--- config.mk ---
export PLATFORM = asap7
export DESIGN_NAME = b3_binary_window_rx
export DESIGN_NICKNAME = d
export VERILOG_FILES = /design/src/rtl/b3_pkg.sv /design/src/rtl/bin_shift_window.sv /design/src/rtl/b3_binary_window_rx.sv
export SDC_FILE = /design/constraint.sdc
export NUM_CORES = 1
export LEC_CHECK = 0
export ABC_AREA = 1
export BUFFER_PORTS_ARGS = -buffer_cell BUFx2_ASAP7_75t_R
export CAP_MARGIN = 10
export CORE_UTILIZATION = 35
export CORNER = BC
export CTS_CLUSTER_SIZE = 40
export DETAILED_ROUTE_END_ITERATION = 10
export HOLD_SLACK_MARGIN = 10.0
export SYNTH_ARGS = -nofsm -noshare
export SYNTH_HDL_FRONTEND = slang
export SYNTH_SLANG_ARGS = --single-unit
--- constraint.sdc ---
# times in ps, capacitances in fF
create_clock -name clk -period 790 [get_ports clk]
set_clock_uncertainty 5 [all_clocks]
set_input_delay 39.5 -clock clk [delete_from_list [all_inputs] [get_ports clk]]
set_output_delay 39.5 -clock clk [all_outputs]
set_load 0.5 [all_outputs]
--- src/rtl/b3_pkg.sv ---
// Shared constants for the Block3 binary window receiver.
//   B3_CH        binary channels per input vector
//   B3_K         window taps (kernel length, odd)
//   B3_FRAME_LEN input vectors per frame
//   B3_CNT_W     counter width, 2**B3_CNT_W must exceed B3_FRAME_LEN + (B3_K-1)/2
//   ST_IDLE..ST_DONE  3-bit FSM encoding of the receiver
package b3_pkg;

  localparam int B3_CH        = 16;
  localparam int B3_K         = 7;
  localparam int B3_FRAME_LEN = 320;
  localparam int B3_CNT_W     = 9;

  localparam logic [2:0] ST_IDLE = 3'd0;
  localparam logic [2:0] ST_FILL = 3'd1;
  localparam logic [2:0] ST_RUN  = 3'd2;
  localparam logic [2:0] ST_TAIL = 3'd3;
  localparam logic [2:0] ST_DONE = 3'd4;

endpackage

--- src/rtl/bin_shift_window.sv ---
// CH-wide, K-deep shift register holding the sliding window.
// Tap t lives at [t*CH +: CH]; tap 0 is the oldest, tap K-1 the newest.
// Ports:
//   clk, rst     clock, asynchronous active-high reset
//   clr          clear all taps to zero (has priority over shift)
//   shift_en     shift one vector in at tap K-1, taps move toward 0
//   zero_ld      when shifting, insert an all-zero vector instead of din
//   din          vector to shift in
//   win_shifted  combinational view of the window as it will be after a shift
module bin_shift_window #(
  parameter int CH = 16,
  parameter int K  = 7
) (
  input  logic              clk,
  input  logic              rst,
  input  logic              clr,
  input  logic              shift_en,
  input  logic              zero_ld,
  input  logic [CH-1:0]     din,
  output logic [CH*K-1:0]   win_shifted
);

  logic [CH*K-1:0] win_q;
  logic [CH-1:0]   shift_in;

  assign shift_in    = zero_ld ? '0 : din;
  // Drop tap 0, move every tap down by one, newest vector lands at the top.
  assign win_shifted = {shift_in, win_q[CH*K-1:CH]};

  always_ff @(posedge clk or posedge rst) begin
    if (rst) begin
      win_q <= '0;
    end else if (clr) begin
      win_q <= '0;
    end else if (shift_en) begin
      win_q <= win_shifted;
    end
  end

endmodule

--- src/rtl/b3_binary_window_rx.sv ---
// Receiving end of the Block2 binary stream. Collects CH-bit vectors into a
// K-tap sliding window and emits one CH*K-bit window per strobe towards the
// Block3 XNOR/popcount array. Frames are opened by frame_start and span
// FRAME_LEN input vectors.
//
// Build option B3_SAME_PAD_EN: "same" padding. The window starts with
// (K-1)/2 zero taps already in place and a TAIL phase shifts in (K-1)/2 zero
// vectors after the last input, giving FRAME_LEN windows per frame. Without
// it the design is a "valid" convolution front end: FRAME_LEN-K+1 windows.
//
// Ports:
//   clk, rst      clock, asynchronous active-high reset
//   frame_start   1-cycle pulse, (re)opens a frame from any state
//   bin_in        binary vector, bit c = channel c
//   bin_in_val    bin_in valid
//   win_out       window, tap t at [t*CH +: CH], t=0 oldest
//   win_val       win_out/win_idx valid for one cycle
//   win_idx       window index inside the frame, from 0
//   frame_done    1-cycle pulse the cycle after the last window of a frame
//   err_unexp     1-cycle pulse: bin_in_val arrived outside FILL/RUN
//   dbg_state     current FSM state (ST_* encoding)
//
// Handshake: there is no ready. A vector is taken on every rising edge where
// bin_in_val is high in FILL/RUN and frame_start is low; win_val is high for
// exactly one cycle per window, the cycle after the edge that produced it,
// and the consumer must take every window.
module b3_binary_window_rx
  import b3_pkg::*;
#(
  parameter int CH        = B3_CH,
  parameter int K         = B3_K,
  parameter int FRAME_LEN = B3_FRAME_LEN,
  parameter int CNT_W     = B3_CNT_W
) (
  input  logic               clk,
  input  logic               rst,
  input  logic               frame_start,
  input  logic [CH-1:0]      bin_in,
  input  logic               bin_in_val,
  output logic [CH*K-1:0]    win_out,
  output logic               win_val,
  output logic [CNT_W-1:0]   win_idx,
  output logic               frame_done,
  output logic               err_unexp,
  output logic [2:0]         dbg_state
);

`ifdef B3_SAME_PAD_EN
  localparam int         PAD    = (K - 1) / 2;
  localparam logic [2:0] END_ST = ST_TAIL;
  // in_cnt keeps counting through the zero injections of TAIL.
  localparam logic [CNT_W-1:0] TAIL_LAST = CNT_W'(FRAME_LEN + PAD - 1);
`else
  localparam int         PAD    = 0;
  localparam logic [2:0] END_ST = ST_DONE;
`endif

  // Preloaded zero taps mean only K-PAD real samples complete the first window.
  localparam logic [CNT_W-1:0] FILL_LAST = CNT_W'(K - PAD - 1);
  localparam logic [CNT_W-1:0] LAST_IN   = CNT_W'(FRAME_LEN - 1);

  logic [2:0]        state, state_nxt;
  logic [CNT_W-1:0]  in_cnt;
  logic [CNT_W-1:0]  win_cnt;
  logic [CH*K-1:0]   win_shifted;

  logic win_clr, win_shift, win_zero;
  logic emit, cnt_inc, cnt_clr, err_nxt, done_nxt;

  // The preloaded zero taps of the padded build are simply the cleared
  // window: clearing on frame_start gives both variants the right start.
  bin_shift_window #(
    .CH (CH),
    .K  (K)
  ) u_win (
    .clk         (clk),
    .rst         (rst),
    .clr         (win_clr),
    .shift_en    (win_shift),
    .zero_ld     (win_zero),
    .din         (bin_in),
    .win_shifted (win_shifted)
  );

  always_comb begin
    state_nxt = state;
    win_clr   = 1'b0;
    win_shift = 1'b0;
    win_zero  = 1'b0;
    emit      = 1'b0;
    cnt_inc   = 1'b0;
    cnt_clr   = 1'b0;
    err_nxt   = 1'b0;
    done_nxt  = 1'b0;
    if (frame_start) begin
      // Restart wins over everything, including a sample in the same cycle.
      state_nxt = ST_FILL;
      win_clr   = 1'b1;
      cnt_clr   = 1'b1;
    end else begin
      case (state)
        ST_IDLE: begin
          err_nxt = bin_in_val;
        end
        ST_FILL: begin
          if (bin_in_val) begin
            win_shift = 1'b1;
            cnt_inc   = 1'b1;
            if (in_cnt == FILL_LAST) begin
              emit      = 1'b1;
              state_nxt = (in_cnt == LAST_IN) ? END_ST : ST_RUN;
            end
          end
        end
        ST_RUN: begin
          if (bin_in_val) begin
            win_shift = 1'b1;
            cnt_inc   = 1'b1;
            emit      = 1'b1;
            if (in_cnt == LAST_IN) begin
              state_nxt = END_ST;
            end
          end
        end
`ifdef B3_SAME_PAD_EN
        ST_TAIL: begin
          err_nxt   = bin_in_val;
          win_shift = 1'b1;
          win_zero  = 1'b1;
          emit      = 1'b1;
          cnt_inc   = 1'b1;
          if (in_cnt == TAIL_LAST) begin
            state_nxt = ST_DONE;
          end
        end
`endif
        ST_DONE: begin
          err_nxt   = bin_in_val;
          done_nxt  = 1'b1;
          state_nxt = ST_IDLE;
        end
        default: begin
          state_nxt = ST_IDLE;
        end
      endcase
    end
  end

  always_ff @(posedge clk or posedge rst) begin
    if (rst) begin
      state      <= ST_IDLE;
      in_cnt     <= '0;
      win_cnt    <= '0;
      win_out    <= '0;
      win_val    <= 1'b0;
      win_idx    <= '0;
      frame_done <= 1'b0;
      err_unexp  <= 1'b0;
    end else begin
      state      <= state_nxt;
      win_val    <= emit;
      frame_done <= done_nxt;
      err_unexp  <= err_nxt;
      if (cnt_clr) begin
        in_cnt  <= '0;
        win_cnt <= '0;
        win_idx <= '0;
        win_out <= '0;
      end else begin
        if (cnt_inc) begin
          in_cnt <= in_cnt + CNT_W'(1);
        end
        if (emit) begin
          win_out <= win_shifted;
          win_idx <= win_cnt;
          win_cnt <= win_cnt + CNT_W'(1);
        end
      end
    end
  end

  assign dbg_state = state;

endmodule

==> impl_metrics.toml, run 1 <==
[die]
ios = 147
initial_core_util_pct = 35.5
die_height_um = 23.6
placementRows = 79
die_w_um = 23.6
core_region_area_sq_um = 460
design.die.area_sq_um = 557

[cts]
clk_path_buf_depth = 3
cts.sink_count = 241
tritoncts = "done"
clock_latency_of_the_later_clocked_register_in_the_worst_skew_pair_ps = 63
cts_root_buffer = "BUFx8_ASAP7_75t_R"
cts_buffers = 14
htreeDepth = 1
clock_transition_at_the_register_clock_pins_on_the_worst_setup_and_hold_paths_after_cts_ps = 18

[final_layout]
antenna_cells_inserted = 0
postLayoutCellArea_sq_um = 195
nets = 1527
final_core_utilization_pct = 42.5
area_growth_syn_to_layout_pct = 19.6
post_route_cells_drive_above_1_share_pct = 17.2
final-instance-count-excl-fill = 1673
n_fill_cell = 2377

[critical_path]
cp_max_fo = 65
critical-path-max-stage-delay_ps = 92
setup.reg_to_reg.worst_slack_ps = 355
number_of_buffers_and_inverters_on_the_critical_path = 1
worstReg2RegStart = "dbg_state[0]"
timing.critical_path.cells = "XNOR2x2 > NOR2x2 > NAND2x2 > AOI21x1 > BUFx6f > NAND2x1 > OAI21x1"
worst_setup_path_start_kind = "register"
crit_path_end_kind = "register"
path_class = "reg2reg"
cpMaxStageDelayCell = "NAND2x2_ASAP7_75t_R"
setup.worst_path.start = "dbg_state[0]"
worst-endpoint-arrival_ps = 486
worst_path_dominant_cell_family = "simple AND/OR/NAND/NOR gates"
required_time_of_the_critical_path_ps = 841

[detailed_routing]
wl_m2_mm = 1.36
drcViolationCount = 0
routed-wl-m3_mm = 1.66
route.m4.wl_um = 252
routed_wirelength_mm = 3.36
routed_wire_length_per_instance_um = 2.01
antenna_left = 0
via_count = 10600
drtPass1Iterations = 3
vias_per_cell = 6.35
drt_first_iter_violations = 216

[yosys]
dominantRegCellSynth = "DFFASRHQNx1_ASAP7_75t_R"
synth.yosys.seq_area_share_pct = 55.9
syn_inst = 1099
synthesis.area_sq_um = 163
synth_warnings = 1
postSynth.asyncResetShare_pct = 100
synth_cell_types = 28
synth_top_cells_by_count = "DFFASRHQNx1_ASAP7_75t_R, INVx1_ASAP7_75t_R, NAND2x1_ASAP7_75t_R"
synth.avg_cell_area_sq_um = 0.149
post-synth-top-area-fraction_pct = 55.9
yosysMostFrequentCell = "DFFASRHQNx1_ASAP7_75t_R"
netlist_top_cells_area = "DFFASRHQNx1_ASAP7_75t_R, OAI21x1_ASAP7_75t_R, NAND2x1_ASAP7_75t_R, INVx1_ASAP7_75t_R, NOR2x1_ASAP7_75t_R"
yosys.area.top_type = "DFFASRHQNx1_ASAP7_75t_R"
synth-seq-cells = 241

[flow_run]
timing.max_cap.violations = 0

[sta]
worst_slack_ps = 355
final_max_slew_viol_count = 0
final_number_of_setup_violating_endpoints = 0
final.setup.tns_ps = 0
report.final.hold_viol_count = 0
hold_slack_ps = 13.3
max_slew.worst_pin.slew_ps = 230
timing.slew.headroom_pct = 28.0
grt_setup_unrepaired = "no"
timing.final.crit_period_ps = 435
min_period_over_period_pct = 55.1
fmaxAchievable_mhz = 2300

[global_routing]
maximum_number_of_pins_on_one_net_before_global_route_repair = 135
grt_pass1_vias = 9815
grt-ovfl-total = 0
global_route_wire_length_before_repair_mm = 5.35
grt_util_all_layers_pct = 7.28

[place]
dpl_cell_area_sq_um = 185
place_congestion = 0.544
io_buffer_count = 146
place.detailed.instances = 1585
detailedPlace.worstSlack_ps = 317
hpwl_after_detailed_placement_mm = 2.36

[min_path]
hp-start = "bin_in[15]"
hold_class = "in2reg"

[outcome]
run_status = "finished, final reports clean"

[power_and_ir_drop]
ir_drop_mv = 3.19
cellPowerDensity_nw_per_um2 = 3820
power.total_mw = 0.745
cellLeakagePower_nw = 86.3
-- registers in the layout (all words and copies together) (netlist names) --
name,count
win_idx,9
win_out,112
u_win.win_q,96
err_unexp,1
win_val,1
dbg_state,3
frame_done,1
in_cnt,9
win_cnt,9
-- layout by cell type, fill, tap and decap left out, types with 28 or more instances in the layout --
cell	n
DFFASRHQNx1_ASAP7_75t_R	241
TIEHIx1_ASAP7_75t_R	241
BUFx2_ASAP7_75t_R	209
INVx1_ASAP7_75t_R	207
NAND2x1_ASAP7_75t_R	146
OAI21x1_ASAP7_75t_R	139
NOR2x1_ASAP7_75t_R	82
AND3x1_ASAP7_75t_R	79
AO21x1_ASAP7_75t_R	73
AO22x1_ASAP7_75t_R	28
-- layer usage --
metal / up-vias / GRT usage, % / share of wire (%)
M1: 3968 / - / -
M2: 6102 / 17.7 / 40
M5: 0 / 1.28 / 2.7
M4: 89 / 1.78 / 7.5
M6: 0 / 0 / 0
M3: 467 / 14.8 / 49
M7: - / 0 / 0
-- final cells by class --
class,instances,area (sq um),share of cell area (%)
clock buffer,21,5.54,2.84
clock inverter,3,0.248,0.127
inverter,211,9.33,4.78
multi-input combinational,579,57.3,29.3
sequential,241,91.4,46.8
tap,158,4.61,2.36
tie,241,10.5,5.39
timing repair buffer,219,16.5,8.45
-- worst paths after layout --
check                      cells past startpoint              end
max                                            7      win_out[45]
min                                            5     win_out[111]
max reg2reg                                    7      win_out[45]
min reg2reg                                    1      win_out[90]
max in group asynchronous                      5      win_out[65]
min in group asynchronous                      4  u_win.win_q[21]
-- where the power goes --
part,switching (mW),internal (mW),leakage [nW]
clock network,0.162,0.197,5.62
registers,0.00882,0.270,24.1
logic,0.0810,0.0263,56.6
total,0.252,0.494,86.3
-- cells by family after synthesis --
logic type / synth area share [%]
AOI/OAI and AO/OA: 16.7
xor gates and xnor gates: 0.295
buffers and inverters: 8.97
DFF: 55.9
other: 0.0268
and+or+nand+nor: 18.0
-- worst min-delay path: stages --
cell and delay (ps):
BUFx2_ASAP7_75t_R 10, BUFx2_ASAP7_75t_R 13, AND2x2_ASAP7_75t_R 16, NAND2x1_ASAP7_75t_R 10, OAI21x1_ASAP7_75t_R 6
-- repair_timing --
action	in CTS	in global routing
hold buffers	63	0
setup buffers	0	0
setup endpoints to repair	0	0
gates resized for setup	0	0
endpoints found under the hold margin	78	0
Power figures use the tool's default switching activity.
==> inputs of run 2 (changes only) <==
Clock period 790 ps to 360 ps, I/O delays scaled along.
==> impl_metrics.toml, run 2 (same netlist as run 1, synthesis figures left out) <==
[cts]
cts_root_buffer = "BUFx8_ASAP7_75t_R"
clock_latency_of_the_later_clocked_register_in_the_worst_skew_pair_ps = 67
clock_transition_at_the_register_clock_pins_on_the_worst_setup_and_hold_paths_after_cts_ps = 23
htreeDepth = 1
cts.sink_count = 241
tritoncts = "done"
ctsResizeCount = 0
clk_path_buf_depth = 3
cts_buffers = 15

[detailed_routing]
routed_wirelength_mm = 3.60
vias_per_cell = 6.38
routed_wire_length_per_instance_um = 2.07
antenna_left = 0
drtPass1Iterations = 4
drt_first_iter_violations = 252
drcViolationCount = 0
via_count = 11100

[die]
die_w_um = 23.6
core_region_area_sq_um = 460
ios = 147
design.die.area_sq_um = 557
placementRows = 79
die_height_um = 23.6
initial_core_util_pct = 35.5

[final_layout]
largest_register = "win_out"
nets = 1593
antenna_cells_inserted = 0
final_common_cell = "BUFx2_ASAP7_75t_R"
post_route_cells_drive_above_1_share_pct = 20.7
postLayoutCellArea_sq_um = 201
largest_reg_flops = 112
area_growth_syn_to_layout_pct = 23.2
layout_common_cells = "BUFx2_ASAP7_75t_R, DFFASRHQNx1_ASAP7_75t_R, TIEHIx1_ASAP7_75t_R"
reg.largest.list = "win_out (112), u_win.win_q (96)"

[power_and_ir_drop]
total_switching_power_mw = 0.592
clock_power_share_pct = 48.6
cellPowerDensity_nw_per_um2 = 8410
combinational_group_share_of_total_power_pct = 15.2
p_int_mw = 1.10
ir_drop_mv = 5.31
sequentialPowerShare_pct = 36.2
cellLeakagePower_nw = 90.8
netSwitchingFraction_pct = 35.0

[critical_path]
endpoint = "u_win.win_q[38]"
reg2reg_to = "u_win.win_q[38]"
required_time_of_the_critical_path_ps = 415
path_class = "reg2reg"
cp_max_fo = 54
setup.reg_to_reg.worst_slack_ps = 31
crit_path_end_kind = "register"
worstReg2RegStart = "dbg_state[0]"
worstRegToRegCells = 6
setup.worst_path.start = "dbg_state[0]"
worst-endpoint-arrival_ps = 385
worst_setup_path_start_kind = "register"

[sta]
timing.slew.headroom_pct = 34.7
fmaxAchievable_mhz = 3040
timing.final.crit_period_ps = 329
grt_setup_unrepaired = "no"
final_number_of_setup_violating_endpoints = 0
min_period_over_period_pct = 91.5
final_max_slew_viol_count = 0
report.final.hold_viol_count = 0
max_slew.worst_pin.slew_ps = 209
final.setup.tns_ps = 0

[min_path]
hold_class = "in2reg"

[global_routing]
global_route_wire_length_before_repair_mm = 5.60
grt-ovfl-total = 0
maximum_number_of_pins_on_one_net_before_global_route_repair = 71
grt_pass1_vias = 10200
grt_util_all_layers_pct = 7.70

[outcome]
run_status = "finished, final reports clean"

[place]
hpwl_after_detailed_placement_mm = 2.44
dpl_cell_area_sq_um = 186
place_congestion = 0.560
io_buffer_count = 146

[flow_run]
timing.max_cap.violations = 0
## run 2: cell types whose count changed in the layout (fill, tap and decap cells not counted), sizes merged
| cell | delta |
|---|---|
| CKINVDC | +1 |
| INV | +1 |
| BUF | +65 |
## run 2: power groups by stage
| stage | registers, mW | logic, mW | clock network (mW) |
|---|---|---|---|
| after global placement | 0.627 | 0.232 | 0 |
| after global routing | 0.613 | 0.273 | 0.859 |
| after detailed placement | 0.627 | 0.233 | 0 |
| after floorplan | 0.625 | 0.205 | 0 |
| after CTS | 0.613 | 0.257 | 0.830 |
| final | 0.612 | 0.258 | 0.822 |
## run 2: metal layers
metal,track usage (%),vias to the layer above,wire length [um]
M7,0,-,0
M6,0,0,0
M5,1.22,0,86
M4,1.83,83,302
M3,15.8,565,1790
M2,18.8,6346,1420
M1,-,4101,-
## run 2: layout make-up
| cell class | instances | area, sq um |
|---|---|---|
| Fill cell | 2330 | 258 |
| Sequential cell | 241 | 91.4 |
| Multi-Input combinational cell | 579 | 57.3 |
| Timing Repair Buffer | 284 | 21.8 |
| Tie cell | 241 | 10.5 |
| Inverter | 211 | 9.36 |
| Clock buffer | 21 | 5.44 |
| Tap cell | 158 | 4.61 |
| Clock inverter | 5 | 0.875 |
## run 2: repair_timing
action / CTS / global route
hold endpoints to repair: 95 / 1
hold buffers: 116 / 1
setup buffers: 0 / 0
## run 2: worst min path at each step
stage | depth (start not counted) | startpoint | slack, ps | end
after floorplan | 2 | bin_in[4] | 15 | win_out[100]
after global placement | 2 | rst | 28 | win_out[0]
after detailed placement | 2 | rst | 28 | win_out[4]
after CTS | 5 | frame_start | 11 | win_cnt[5]
after global routing | 6 | bin_in[10] | 11 | u_win.win_q[106]
final | 5 | frame_start | 13 | win_cnt[6]
## run 2: through the flow
stage	utilization (%)	hold slack (ps)	total power [mW]	setup WS, ps	std cells
after floorplan	-	15.5	0.829	112	1339
after global placement	40.6	28.4	0.859	58.1	1597
after detailed placement	40.6	28.2	0.860	51.4	1597
after CTS	43.8	10.9	1.70	50.3	1739
after global routing	43.8	11.3	1.74	20.8	1740
final	43.8	12.8	1.69	30.6	1740
## run 2: worst max-delay path, stage by stage (launching register included)
cell	delay, ps
DFFASRHQNx1_ASAP7_75t_R	65
XNOR2x2_ASAP7_75t_R	39
NOR3x2_ASAP7_75t_R	11
BUFx3_ASAP7_75t_R	42
NOR2x1_ASAP7_75t_R	64
BUFx6f_ASAP7_75t_R	39
AO22x1_ASAP7_75t_R	28
==> inputs of run 3 (changes only) <==
Settings changed: CORE_ASPECT_RATIO set to 1.5.
==> impl_metrics.toml, run 3 (same netlist as run 1, synthesis figures left out) <==
[outcome]
run_status = "finished, final reports clean"

[critical_path]
path_class = "reg2reg"
timing.critical_path.cells = "AND3x1 > INVx1 > OAI21x1 > AOI21x1 > INVx4 > BUFx6f > OAI21x1"
worstRegToRegCells = 7
worstReg2RegStart = "dbg_state[0]"
worst-endpoint-arrival_ps = 365
critical-path-max-stage-delay_ps = 64
worst_path_most_repeated_cell = "OAI21x1_ASAP7_75t_R"
crit_path_end_kind = "register"
cpMaxStageDelayCell = "DFFASRHQNx1_ASAP7_75t_R"
worst_setup_path_start_kind = "register"
setup.reg_to_reg.worst_slack_ps = 37
endpoint = "win_out[72]"
setup.worst_path.start = "dbg_state[0]"
cp_max_fo = 44
reg2reg_to = "win_out[72]"
required_time_of_the_critical_path_ps = 402

[final_layout]
largest_register = "win_out"
antenna_cells_inserted = 0
post_route_cells_drive_above_1_share_pct = 20.2
largest_reg_flops = 112
reg.largest.list = "win_out (112), u_win.win_q (96)"
area_growth_syn_to_layout_pct = 22.9
postLayoutCellArea_sq_um = 201
layout_common_cells = "BUFx2_ASAP7_75t_R, DFFASRHQNx1_ASAP7_75t_R, TIEHIx1_ASAP7_75t_R"
final-instance-count-excl-fill = 1766
final_common_cell = "BUFx2_ASAP7_75t_R"
nets = 1584
final_core_utilization_pct = 43.5

[cts]
cts_root_buffer = "BUFx8_ASAP7_75t_R"
clock_latency_of_the_later_clocked_register_in_the_worst_skew_pair_ps = 64
clk_path_buf_depth = 3
clock_transition_at_the_register_clock_pins_on_the_worst_setup_and_hold_paths_after_cts_ps = 15
tritoncts = "done"
cts.sink_count = 241
htreeDepth = 1
cts_buffers = 14
post-cts-setup-buffer-count = 0

[power_and_ir_drop]
power.total_mw = 1.64
cellLeakagePower_nw = 89.5
cellPowerDensity_nw_per_um2 = 8170
ir_drop_mv = 3.56

[detailed_routing]
routed_wirelength_mm = 3.58
drtPass1Iterations = 4
routed_wire_length_per_instance_um = 2.03
vias_per_cell = 6.18
drt_first_iter_violations = 147
drcViolationCount = 0
antenna_left = 0
via_count = 10900

[global_routing]
grt-ovfl-total = 0
global_route_wire_length_before_repair_mm = 5.58
grt_util_all_layers_pct = 7.78
grt_pass1_vias = 10200
maximum_number_of_pins_on_one_net_before_global_route_repair = 62

[place]
io_buffer_count = 146
hpwl_after_detailed_placement_mm = 2.45
dpl_cell_area_sq_um = 187
place_congestion = 0.544
detailedPlace.worstSlack_ps = 50.5
place.detailed.instances = 1633

[flow_run]
timing.max_cap.violations = 0

[min_path]
hold_class = "in2reg"

[sta]
worst_slack_ps = 37.4
final_number_of_setup_violating_endpoints = 0
report.final.hold_viol_count = 0
hold_slack_ps = 15.1
fmaxAchievable_mhz = 3100
timing.slew.headroom_pct = 39.5
timing.final.crit_period_ps = 323
max_slew.worst_pin.slew_ps = 194
final.setup.tns_ps = 0
final_max_slew_viol_count = 0
min_period_over_period_pct = 89.6
grt_setup_unrepaired = "no"

[die]
placementRows = 97
design.die.area_sq_um = 559
die_w_um = 19.6
die_height_um = 28.5
core_region_area_sq_um = 461
ios = 147
initial_core_util_pct = 35.4
## run 3: cell count changes in the layout (fill, tap and decap cells not counted), sizes merged
cell	previous run	this run
BUF	305	297
CKINVDC	1	0
INV	215	214
## run 3: power by group
part | total, mW | leakage (nW) | internal, mW | switching (mW)
logic | 0.256 | 60.0 | 0.0702 | 0.186
clock network | 0.771 | 5.42 | 0.411 | 0.360
registers | 0.613 | 24.1 | 0.593 | 0.0198
## run 3: timing repair
| item | in CTS | in global routing |
|---|---|---|
| hold endpoints to repair | 115 | 2 |
| gates resized for setup | 0 | 0 |
| setup endpoints to repair | 0 | 0 |
| hold buffers | 108 | 1 |
## run 3: critical path, delay by kind of cell, from the launching register on
kind,cells,cell delay [ps]
AOI/OAI and AO/OA,3,64
DFF,1,64
buffers and inverters,3,108
and+or+nand+nor,1,27
## run 3: layout make-up
type	instances	area, sq um
tie cells	241	10.5
well taps	194	5.66
flip-flops and latches	241	91.4
multi-input cells	579	57.3
fillers	2366	260
clock inverters	3	0.335
repair buffers	276	21.0
clock buffers	21	5.28
inverters	211	9.36
## run 3: worst min path at each step
stage | end | cells past startpoint | slack [ps] | start
3_3_place_gp | u_win.win_q[20] | 2 | 29 | rst
4_1_cts | u_win.win_q[110] | 6 | 11 | bin_in[14]
6_report | win_out[105] | 7 | 15 | bin_in[9]
3_5_place_dp | u_win.win_q[20] | 2 | 29 | rst
5_1_grt | u_win.win_q[103] | 6 | 12 | bin_in[7]
2_1_floorplan | win_out[100] | 2 | 15 | bin_in[4]
## run 3: per-layer routing
metal,global-route usage [%],up-vias,routed length [um]
M7,0,-,0
M6,0,0,0
M5,1.39,0,65
M4,1.57,62,269
M3,17.3,517,1910
M2,17.5,6245,1340
M1,-,4082,-
